File: src/rtl/prog_truth_table_gate.sv
// Runtime-programmable N-input truth-table gate. The table is shifted in serially and committed
// atomically; inputs must stay stable for SETTLE edges before the registered output is re-evaluated.
module prog_truth_table_gate #(
  parameter int                   N_IN    = 3,
  parameter logic [(1<<N_IN)-1:0] INIT_TT = 'h27,
  parameter int                   SETTLE  = 4
) (
  input  logic            clk,
  input  logic            rst,
  input  logic [N_IN-1:0] in,
  input  logic            cfg_en,
  input  logic            cfg_bit,
  output logic            cfg_done,
  output logic            out,
  output logic            out_valid,
  output logic            changed
);
  localparam int         TTW         = 1 << N_IN;
  localparam logic [7:0] SETTLE_CNT  = 8'(SETTLE);
  localparam logic [7:0] SETTLE_LAST = 8'(SETTLE - 1);

  typedef enum logic {S_UNSETTLED, S_SETTLED} state_t;

  logic [TTW-1:0]  r_tt;
  logic [TTW-2:0]  r_shadow;
  logic [N_IN-1:0] r_bitcnt;
  logic            r_done;

  state_t          r_state;
  logic [N_IN-1:0] r_in_q;
  logic [7:0]      r_cnt;
  logic            r_out;
  logic            r_valid;
  logic            r_changed;

  logic [TTW-1:0]  w_shift;
  logic            w_commit;
  logic [N_IN-1:0] w_idx;
  logic            w_eval;

  state_t          w_state_nxt;
  logic [N_IN-1:0] w_in_q_nxt;
  logic [7:0]      w_cnt_nxt;
  logic            w_out_nxt;
  logic            w_valid_nxt;
  logic            w_changed_nxt;

  assign w_shift  = {r_shadow, cfg_bit};
  assign w_commit = cfg_en && (r_bitcnt == '1);
  // TTW-1-i equals the bitwise inverse of i, so index 0 selects the table MSB.
  assign w_idx    = ~r_in_q;
  assign w_eval   = r_tt[w_idx];

  // Serial table loader: shadow collects bits, the last bit commits the whole table at once.
  always_ff @(posedge clk) begin
    if (rst) begin
      r_tt     <= INIT_TT;
      r_shadow <= '0;
      r_bitcnt <= '0;
      r_done   <= 1'b0;
    end else begin
      r_done <= w_commit;
      if (cfg_en) begin
        r_shadow <= w_shift[TTW-2:0];
        r_bitcnt <= w_commit ? '0 : r_bitcnt + N_IN'(1);
        if (w_commit) begin
          r_tt <= w_shift;
        end
      end else begin
        r_bitcnt <= '0;
      end
    end
  end

  // Settle filter: an input change or a table commit restarts the window; out holds until re-evaluated.
  always_comb begin
    w_state_nxt   = r_state;
    w_in_q_nxt    = r_in_q;
    w_cnt_nxt     = r_cnt;
    w_out_nxt     = r_out;
    w_valid_nxt   = r_valid;
    w_changed_nxt = 1'b0;
    if ((in != r_in_q) || w_commit) begin
      w_in_q_nxt  = in;
      w_cnt_nxt   = '0;
      w_valid_nxt = 1'b0;
      w_state_nxt = S_UNSETTLED;
    end else begin
      case (r_state)
        S_UNSETTLED: begin
          if (r_cnt == SETTLE_LAST) begin
            w_cnt_nxt     = SETTLE_CNT;
            w_out_nxt     = w_eval;
            w_valid_nxt   = 1'b1;
            w_changed_nxt = (w_eval != r_out);
            w_state_nxt   = S_SETTLED;
          end else begin
            w_cnt_nxt = r_cnt + 8'd1;
          end
        end
        S_SETTLED: begin
          w_cnt_nxt = r_cnt;
        end
        default: begin
          w_state_nxt = S_UNSETTLED;
        end
      endcase
    end
  end

  always_ff @(posedge clk) begin
    if (rst) begin
      r_state   <= S_UNSETTLED;
      r_in_q    <= '0;
      r_cnt     <= '0;
      r_out     <= 1'b0;
      r_valid   <= 1'b0;
      r_changed <= 1'b0;
    end else begin
      r_state   <= w_state_nxt;
      r_in_q    <= w_in_q_nxt;
      r_cnt     <= w_cnt_nxt;
      r_out     <= w_out_nxt;
      r_valid   <= w_valid_nxt;
      r_changed <= w_changed_nxt;
    end
  end

  assign cfg_done  = r_done;
  assign out       = r_out;
  assign out_valid = r_valid;
  assign changed   = r_changed;

endmodule
File: config.mk
export PLATFORM = asap7
export DESIGN_NAME = prog_truth_table_gate
export DESIGN_NICKNAME = d
export VERILOG_FILES = /design/src/rtl/prog_truth_table_gate.sv
export SDC_FILE = /design/constraint.sdc
export NUM_CORES = 1
export LEC_CHECK = 0
export ABC_AREA = 1
export BUFFER_PORTS_ARGS = -buffer_cell BUFx2_ASAP7_75t_R
export CORE_MARGIN = 1
export CORE_UTILIZATION = 54
export CORNER = WC
export DETAILED_ROUTE_END_ITERATION = 7
export MAX_ROUTING_LAYER = M5
export PLACE_DENSITY_LB_ADDON = 0.08
export SLEW_MARGIN = 10
export SYNTH_ARGS = -nofsm -noshare
export SYNTH_HDL_FRONTEND = slang
export SYNTH_SLANG_ARGS = --single-unit
File: constraint.sdc
# times in ps, capacitances in fF
create_clock -name clk -period 340 [get_ports clk]
set_clock_uncertainty 10 [all_clocks]
set_input_delay 17 -clock clk [delete_from_list [all_inputs] [get_ports clk]]
set_output_delay 17 -clock clk [all_outputs]
set_load 10 [all_outputs]
==> results_dict.tcl, run 1 <==
set metrics [dict create \
    status "finished, final reports clean" \
    min_period_ps 330 \
    finalCritPeriodShare_pct 97.0 \
    dpl.hpwl_um 274 \
    gr-usage-all-layers_pct 8.23 \
    multi_input_area_um2 12.5 \
    drt_pre_antenna_iters 3 \
    top_usage_layer "M2" \
    power_density_nw_per_um2 6150 \
    m3_usage_pct 12.1 \
    m2_usage_pct 14.1 \
    grt_pass1_wl_um 616 \
    routed-via-count 1550 \
    clock_latency_ps 76 \
    grt_pass1_vias 1525 \
    nFillCells 229 \
    rows 24 \
    path_class "flop to flop" \
    cts_buffers 5 \
    syn_avg_cell_area_um2 0.131 \
    synth_cell_types 25 \
    path_clk_slew_ps 49 \
    dp.cells 254 \
    cap_violations 0 \
    antenna_cells 0 \
    wl_m2_um 156 \
    slew_violations 0 \
    clockRootBuffer "BUFx2" \
    startpoint_type "flop" \
    core_area_um2 43.0 \
    final_common_cell "BUFx2" \
    cts_tree "built" \
    port_buffers 10 \
    wl_m3_um 172 \
    syn_inst 185 \
    final-seq-area_um2 9.91 \
    setup_viol 0 \
    worst_pin_slew_ps 116 \
    max_freq_mhz 3030 \
    viasPerCell 5.68 \
    wl_per_cell_um 1.30 \
    finalHoldViolCount 0 \
    place_area_um2 27.0 \
    htreeDepth 2 \
    route.final.wire_length_um 354 \
    peakVddDrop_mv 1.65 \
    syn_to_final_growth_pct 19.0 \
    m4_length_um 13 \
    fp.dieW_um 8.70 \
    arrival_ps 374 \
    hp-class "input port to flop" \
    die-area_um2 75.6 \
    synthesis.nets 192 \
    gr-total-overflow 0 \
    nNetsFinal 232 \
    use_m4_pct 1.78 \
    p_leak_nw 343 \
    first_iter_violations 19 \
    clockBufferDepth 2 \
    ios 11 \
    utilization_pct 66.9 \
    synth-seq-cells 34 \
    gp_congestion 0.553 \
    syn-cell-area_um2 24.2 \
    cts.sink_count 34 \
    critPathMaxFanout 5 \
    fin_area_um2 28.8 \
    worstPathRequired_ps 384 \
    yosysWarnings 1 \
    initial_core_util_pct 56.3 \
    die_y_um 8.70 \
    slew_headroom_pct 63.7 \
    drc 0 \
    end_kind "flop" \
    yosysSeqAreaShare_pct 40.9 \
    instances_no_fill 273 \
    layout_common_cells "42 x BUFx2, 34 x DFFHQNx1, 27 x INVx1, 23 x NAND2x1, 17 x OA21x2" \
    grt_max_degree 11 \
    drive_gt1_share_pct 38.7 \
    final_antenna_net_count 0 \
]
[flip-flops by register name, indices dropped and copies added, names as in the netlist]
name / cells
r_bitcnt: 3
r_shadow: 7
cfg_done: 1
r_cnt: 8
out_valid: 1
r_in_q: 3
out: 1
changed: 1
r_state: 1
r_tt: 8
[Yosys cell counts]
cell type	n	share of area, %
OR2x2	1	0.36
INVx3	1	0.30
BUFx6f	1	0.60
NOR2x2	1	0.60
NAND3x1	5	3.3
INVx1	27	4.9
DFFHQNx1	34	41
AOI21x1	12	5.8
BUFx3	1	0.36
NAND2x1	24	8.7
XOR2x2	2	1.3
BUFx2	3	0.90
BUFx4f	1	0.48
AND2x2	5	1.8
AO21x1	9	3.3
NOR3x1	3	2.0
AND3x1	6	2.2
XOR2x1	1	0.72
INVx2	3	0.72
OAI21x1	10	4.8
OA21x2	17	7.2
AND2x4	1	0.60
NOR2x1	8	2.9
AND3x2	7	3.0
NAND3x2	2	2.4
[stage by stage]
| step | setup TNS, ps | worst slack [ps] | power (W) | hold slack, ps |
|---|---|---|---|---|
| 2_1_floorplan | 0 | 8.99 | 0.000116 | 18.0 |
| 3_3_place_gp | 0 | 6.60 | 0.000118 | 47.1 |
| 3_5_place_dp | 0 | 0.810 | 0.000119 | 47.7 |
| 4_1_cts | 0 | 1.73 | 0.000178 | 4.33 |
| 5_1_grt | -0.449 | -0.264 | 0.000183 | 6.23 |
| 6_report | 0 | 10.3 | 0.000177 | 11.2 |
[kinds of logic (layout without fill, tap and decap cells)]
group | Yosys count | in the layout | share of synthesized area [%]
AO/OA/AOI/OAI | 48 | 48 | 21.0
flip-flops | 34 | 34 | 40.9
buffers and inverters | 37 | 76 | 8.25
AND/OR/NAND/NOR | 63 | 64 | 27.8
XOR/XNOR | 3 | 3 | 2.05
[worst max-delay path, cell delays in order (launching register included)]
cell and delay [ps]:
DFFHQNx1 101, XOR2x2 65, AND2x4 32, NAND3x2 23, NOR2x2 30, AND3x2 46
[routing by layer]
| layer | vias to the layer above | share of wire, % |
|---|---|---|
| M4 | 13 | 3.7 |
| M1 | 665 | - |
| M3 | 37 | 49 |
| M7 | - | 0 |
| M2 | 835 | 44 |
| M5 | 0 | 3.4 |
| M6 | 0 | 0 |
[power by group]
part	switching (W)	leakage, nW	internal, W
sequential	0.00000141	92.0	0.0000945
combinational	0.0000106	238	0.00000994
clock	0.0000295	13.2	0.0000310
[final timing paths]
path                       startpoint                     end  slack [ps]  depth (start not counted)
max            r_in_q[0]$_SDFFE_PP0P_   r_cnt[2]$_SDFFE_PP0N_          10                          5
min                             in[2]  r_in_q[2]$_SDFFE_PP0P_          11                          4
max reg2reg    r_in_q[0]$_SDFFE_PP0P_   r_cnt[2]$_SDFFE_PP0N_          10                          5
min reg2reg  r_shadow[2]$_SDFFE_PP0P_    r_tt[3]$_SDFFE_PP0P_          63                          1
[what timing repair did]
action,4_1_cts,5_1_grt
endpoints found under the setup margin,7,11
gates cloned,0,1
hold buffers,9,1
hold endpoints to repair,6,2
resized for setup,1,2
setup buffers,0,1
pin swaps,1,5
[cell type report]
cell class,count,share of cell area [%]
inverter,31,4.96
sequential,34,34.4
timing repair buffer,38,9.67
clock buffer,7,2.68
multi-input combinational,115,43.4
tap,48,4.86
Power figures use the tool's default switching activity.
==> run 2: changes to the inputs <==
--- a/config.mk
+++ b/config.mk
@@ -8,7 +8,7 @@
 export ABC_AREA = 1
 export BUFFER_PORTS_ARGS = -buffer_cell BUFx2_ASAP7_75t_R
 export CORE_MARGIN = 1
-export CORE_UTILIZATION = 54
+export CORE_UTILIZATION = 29
 export CORNER = WC
 export DETAILED_ROUTE_END_ITERATION = 7
 export MAX_ROUTING_LAYER = M5
==> run 2 against run 1 <==
Against the previous run:
- final area rose by 2.0%
- via count is 1.4% higher
- first-iteration DRC count up 79%
- maximum frequency decreased by 1.1%
- critical endpoint is now r_cnt[5]$_SDFFE_PP0N_
==> results_dict.tcl, run 2 (same netlist as run 1, synthesis figures left out) <==
set metrics [dict create \
    status "finished, final reports clean" \
    fin_total_pwr_w 0.000166 \
    cp_num_buf_inv 0 \
    cts_tree "built" \
    clockBufferDepth 2 \
    syn_to_final_growth_pct 21.3 \
    hp-class "input port to flop" \
    rows 33 \
    m4_length_um 21 \
    gr-usage-all-layers_pct 5.66 \
    path_clk_slew_ps 53 \
    finalCritPeriodShare_pct 98.1 \
    path_class "flop to flop" \
    cpPeakStageDelay_ps 100 \
    die_y_um 11.1 \
    routed-via-count 1571 \
    antenna_cells 0 \
    first_iter_violations 34 \
    path_delay_family "simple AND/OR/NAND/NOR gates" \
    clockRootBuffer "BUFx2" \
    die-area_um2 124 \
    dpl.hpwl_um 302 \
    port_buffers 10 \
    grt_pass1_vias 1550 \
    slowest_stage "DFFHQNx1" \
    grt_setup_unrepaired "yes" \
    setup_viol 0 \
    place_area_um2 27.5 \
    nFillCells 411 \
    layout_common_cells "44 x BUFx2, 34 x DFFHQNx1, 26 x INVx1, 23 x NAND2x1, 17 x OA21x2" \
    preCtsSetupSlack_ps 0.441 \
    cts_buffers 5 \
    nNetsFinal 235 \
    gp_congestion 0.534 \
    initial_core_util_pct 30.0 \
    clock_latency_ps 77 \
    top_regs "r_cnt: 8 flops, r_tt: 8 flops, r_shadow: 7 flops" \
    wl_m3_um 212 \
    drt_pre_antenna_iters 3 \
    critPathMaxFanout 5 \
    setup.worst_path.start "r_in_q[0]$_SDFFE_PP0P_" \
    grt_max_degree 14 \
    core_area_um2 80.8 \
    setup_ws_ps 6.54 \
    final_antenna_net_count 0 \
    peakVddDrop_mv 1.72 \
    min_period_ps 333 \
    drc 0 \
    ios 11 \
    max_freq_mhz 3000 \
    htreeDepth 2 \
    grt_pass1_wl_um 673 \
    power_density_nw_per_um2 5650 \
    arrival_ps 379 \
    drive_gt1_share_pct 40.4 \
    finalHoldViolCount 0 \
    worstPathRequired_ps 386 \
    final_common_cell "BUFx2" \
    slew_headroom_pct 49.7 \
    p_leak_nw 344 \
    fin_area_um2 29.4 \
    hp-start "cfg_en" \
    final-seq-area_um2 9.91 \
    viasPerCell 5.34 \
    wl_per_cell_um 1.40 \
    wl_m2_um 168 \
    cp_cell_sequence "XOR2x2, AND2x4, NAND3x2, NOR2x2, AND3x2" \
    gr-total-overflow 0 \
    route.final.wire_length_um 413 \
    worst_pin_slew_ps 161 \
    multi_input_area_um2 12.5 \
    utilization_pct 36.3 \
    fp.dieW_um 11.1 \
    slew_violations 0 \
    cap_violations 0 \
    cts.sink_count 34 \
    startpoint_type "flop" \
    end_kind "flop" \
    reg2reg_from "r_in_q[0]$_SDFFE_PP0P_" \
]
## run 2: changes by cell type in the layout (fill, tap and decap cells not counted), sizes merged
cell / change
INV: +1
BUF: +2
## run 2: layout make-up
cell class	count	area share, %
clock buffer	6	1.64
clock inverter	1	0.248
inverter	31	4.91
multi-input combinational	115	42.6
sequential	34	33.7
tap	66	6.55
timing repair buffer	41	10.3
## run 2: routing by layer
| metal | track usage, % | up-vias | part of all wire, % |
|---|---|---|---|
| M7 | - | - | 0 |
| M6 | - | 0 | 0 |
| M5 | 1.39 | 0 | 2.4 |
| M4 | 1.73 | 10 | 5.1 |
| M3 | 9.17 | 42 | 51 |
| M2 | 8.80 | 849 | 41 |
| M1 | - | 670 | - |
## run 2: path summary, 6_finish.rpt
path	endpoint	slack, ps	cells after the start
setup reg to reg	r_cnt[5]$_SDFFE_PP0N_	7	5
hold reg to reg	r_tt[4]$_SDFFE_PP0P_	65	1
hold / removal	r_shadow[4]$_SDFFE_PP0P_	6	3
setup / recovery	r_cnt[5]$_SDFFE_PP0N_	7	5
## run 2: per-stage QoR
step	setup TNS, ps	instances	hold WS [ps]
3_5_place_dp	0	272	48.0
5_1_grt	-11.7	294	0.592
6_report	0	294	5.61
2_1_floorplan	0	185	18.0
3_3_place_gp	0	272	47.9
4_1_cts	0	288	2.80
## run 2: timing repair
item                       CTS  global route
setup buffers                0             5
gates resized for setup      1             4
hold endpoints to repair     6             0
gates cloned                 0             1
hold buffers                 9             0
setup endpoints to repair    2            11
pin swaps                    0            14
## run 2: worst register-to-register path, delay by kind of cell (launching register included)
family | cells | stage delay, ps
xor gates and xnor gates | 1 | 64
DFF | 1 | 100
and+or+nand+nor | 4 | 137
## run 2: power by group
group / internal, W / leakage, nW / switching (W)
clock network: 0.0000170 / 7.66 / 0.0000317
registers: 0.0000945 / 92.0 / 0.00000140
logic: 0.0000104 / 244 / 0.0000108
==> run 3: changes to the inputs <==
--- a/config.mk
+++ b/config.mk
@@ -12,7 +12,6 @@
 export CORNER = WC
 export DETAILED_ROUTE_END_ITERATION = 7
 export MAX_ROUTING_LAYER = M5
-export PLACE_DENSITY_LB_ADDON = 0.08
 export SLEW_MARGIN = 10
 export SYNTH_ARGS = -nofsm -noshare
 export SYNTH_HDL_FRONTEND = slang
==> run 3 against run 2 <==
Against the previous run:
- global-route usage decreased by 0.47 points
- final area grew 1.3%
- largest power group unchanged
- utilization rose by 0.49 points
- critical path type unchanged
- critical endpoint is now out$_SDFFE_PP0P_
==> results_dict.tcl, run 3 (same netlist as run 1, synthesis figures left out) <==
set metrics [dict create \
    final-seq-area_um2 9.91 \
    initial_core_util_pct 30.0 \
    drive_gt1_share_pct 40.7 \
    nFillCells 414 \
    wl_m2_um 172 \
    cp_cell_sequence "BUFx3, BUFx3, OAI21x1, AND2x2, NOR2x1, NAND2x1, AOI21x1" \
    routed-via-count 1515 \
    cts_buffers 5 \
    layout_common_cells "43 x BUFx2, 34 x DFFHQNx1, 27 x INVx1, 22 x NAND2x1, 17 x OA21x2" \
    wl_per_cell_um 1.23 \
    top_regs "r_cnt: 8 flops, r_tt: 8 flops, r_shadow: 7 flops" \
    routed.top_layer "M5" \
    htreeDepth 2 \
    multi_input_area_um2 12.6 \
    slowest_stage "DFFHQNx1" \
    route.final.wire_length_um 364 \
    cts_tree "built" \
    ios 11 \
    core_area_um2 80.8 \
    cp_common_cell "BUFx3" \
    cts.sink_count 34 \
    path_clk_slew_ps 58 \
    arrival_ps 380 \
    path_class "flop to flop" \
    grt_pass1_vias 1533 \
    max_freq_mhz 2980 \
    antenna_cells 0 \
    slew_violations 0 \
    min_path_cells 4 \
    die_y_um 11.1 \
    status "finished, final reports clean" \
    clockRootBuffer "BUFx2" \
    grt_setup_unrepaired "yes" \
    cpPeakStageDelay_ps 108 \
    utilization_pct 36.8 \
    drt_pre_antenna_iters 4 \
    m4_length_um 15 \
    wl_m3_um 165 \
    fp.dieW_um 11.1 \
    startpoint_type "flop" \
    grt_max_degree 13 \
    gp_congestion 0.518 \
    instances_no_fill 297 \
    cap_violations 0 \
    gr-total-overflow 0 \
    slew_headroom_pct 72.3 \
    dp.cells 273 \
    die-area_um2 124 \
    worst_pin_slew_ps 88.6 \
    syn_to_final_growth_pct 22.9 \
    gr-usage-all-layers_pct 5.20 \
    final_antenna_net_count 0 \
    power_density_nw_per_um2 5640 \
    grt_pass1_wl_um 637 \
    setup_viol 0 \
    drc 0 \
    dpl.hpwl_um 273 \
    clock_latency_ps 79 \
    port_buffers 10 \
    holdWs_ps 4.59 \
    viasPerCell 5.10 \
    end_kind "flop" \
    critPathMaxFanout 4 \
    p_leak_nw 353 \
    finalCritPeriodShare_pct 98.6 \
    peakVddDrop_mv 1.75 \
    worstRegToRegCells 7 \
    rows 33 \
    min_period_ps 335 \
    hp-class "input port to flop" \
    nNetsFinal 237 \
    first_iter_violations 17 \
    final_common_cell "BUFx2" \
    finalHoldViolCount 0 \
    clockBufferDepth 2 \
    worstPathRequired_ps 385 \
]
run 3: final cells by class:
type	count	area share [%]
sequential	34	33.3
multi-input combinational	115	42.2
clock buffer	5	1.22
inverter	31	4.80
clock inverter	3	0.833
tap	66	6.46
timing repair buffer	43	11.2
run 3: through the flow:
stage / setup TNS [ps] / power (W) / setup slack (ps) / cell area (µm²)
floorplan: 0 / 0.000116 / 8.99 / 24.2
global placement: 0 / 0.000119 / 6.65 / 27.8
detailed placement: 0 / 0.000119 / 2.96 / 27.8
CTS: 0 / 0.000169 / 0.0223 / 29.4
global route: -16.7 / 0.000173 / -8.76 / 29.8
finish: 0 / 0.000168 / 4.93 / 29.8
run 3: worst paths after layout:
kind	slack, ps	startpoint	to
hold reg to reg	61	r_shadow[3]$_SDFFE_PP0P_	r_tt[4]$_SDFFE_PP0P_
setup reg to reg	5	r_in_q[1]$_SDFFE_PP0P_	out$_SDFFE_PP0P_
hold / removal	5	cfg_bit	r_tt[0]$_SDFFE_PP1P_
setup / recovery	5	r_in_q[1]$_SDFFE_PP0P_	out$_SDFFE_PP0P_
run 3: metal layers:
layer | vias up | GRT usage [%]
M5 | 0 | 1.42
M7 | - | -
M4 | 10 | 1.40
M6 | 0 | -
M3 | 29 | 7.46
M1 | 675 | -
M2 | 801 | 9.22
run 3: power breakdown:
group | switching (W) | leakage [nW] | total, W | internal, W
combinational | 0.0000108 | 252 | 0.0000218 | 0.0000107
sequential | 0.00000134 | 92.0 | 0.0000959 | 0.0000945
clock | 0.0000348 | 8.60 | 0.0000503 | 0.0000155
total | 0.0000470 | 353 | 0.000168 | 0.000121
run 3: repair_timing:
action,in CTS,in global routing
hold buffers,12,0
setup endpoints to repair,4,8
hold endpoints to repair,13,0
pin swaps,0,9
setup buffers,1,2
resized for setup,1,5
gates cloned,1,0
run 3: worst max-delay path: cells and delay by family (launching register included):
kind / cells / cell delay, ps
buffers and inverters: 2 / 79
DFF: 1 / 108
AOI/OAI and AO/OA: 2 / 36
and+or+nand+nor: 3 / 76
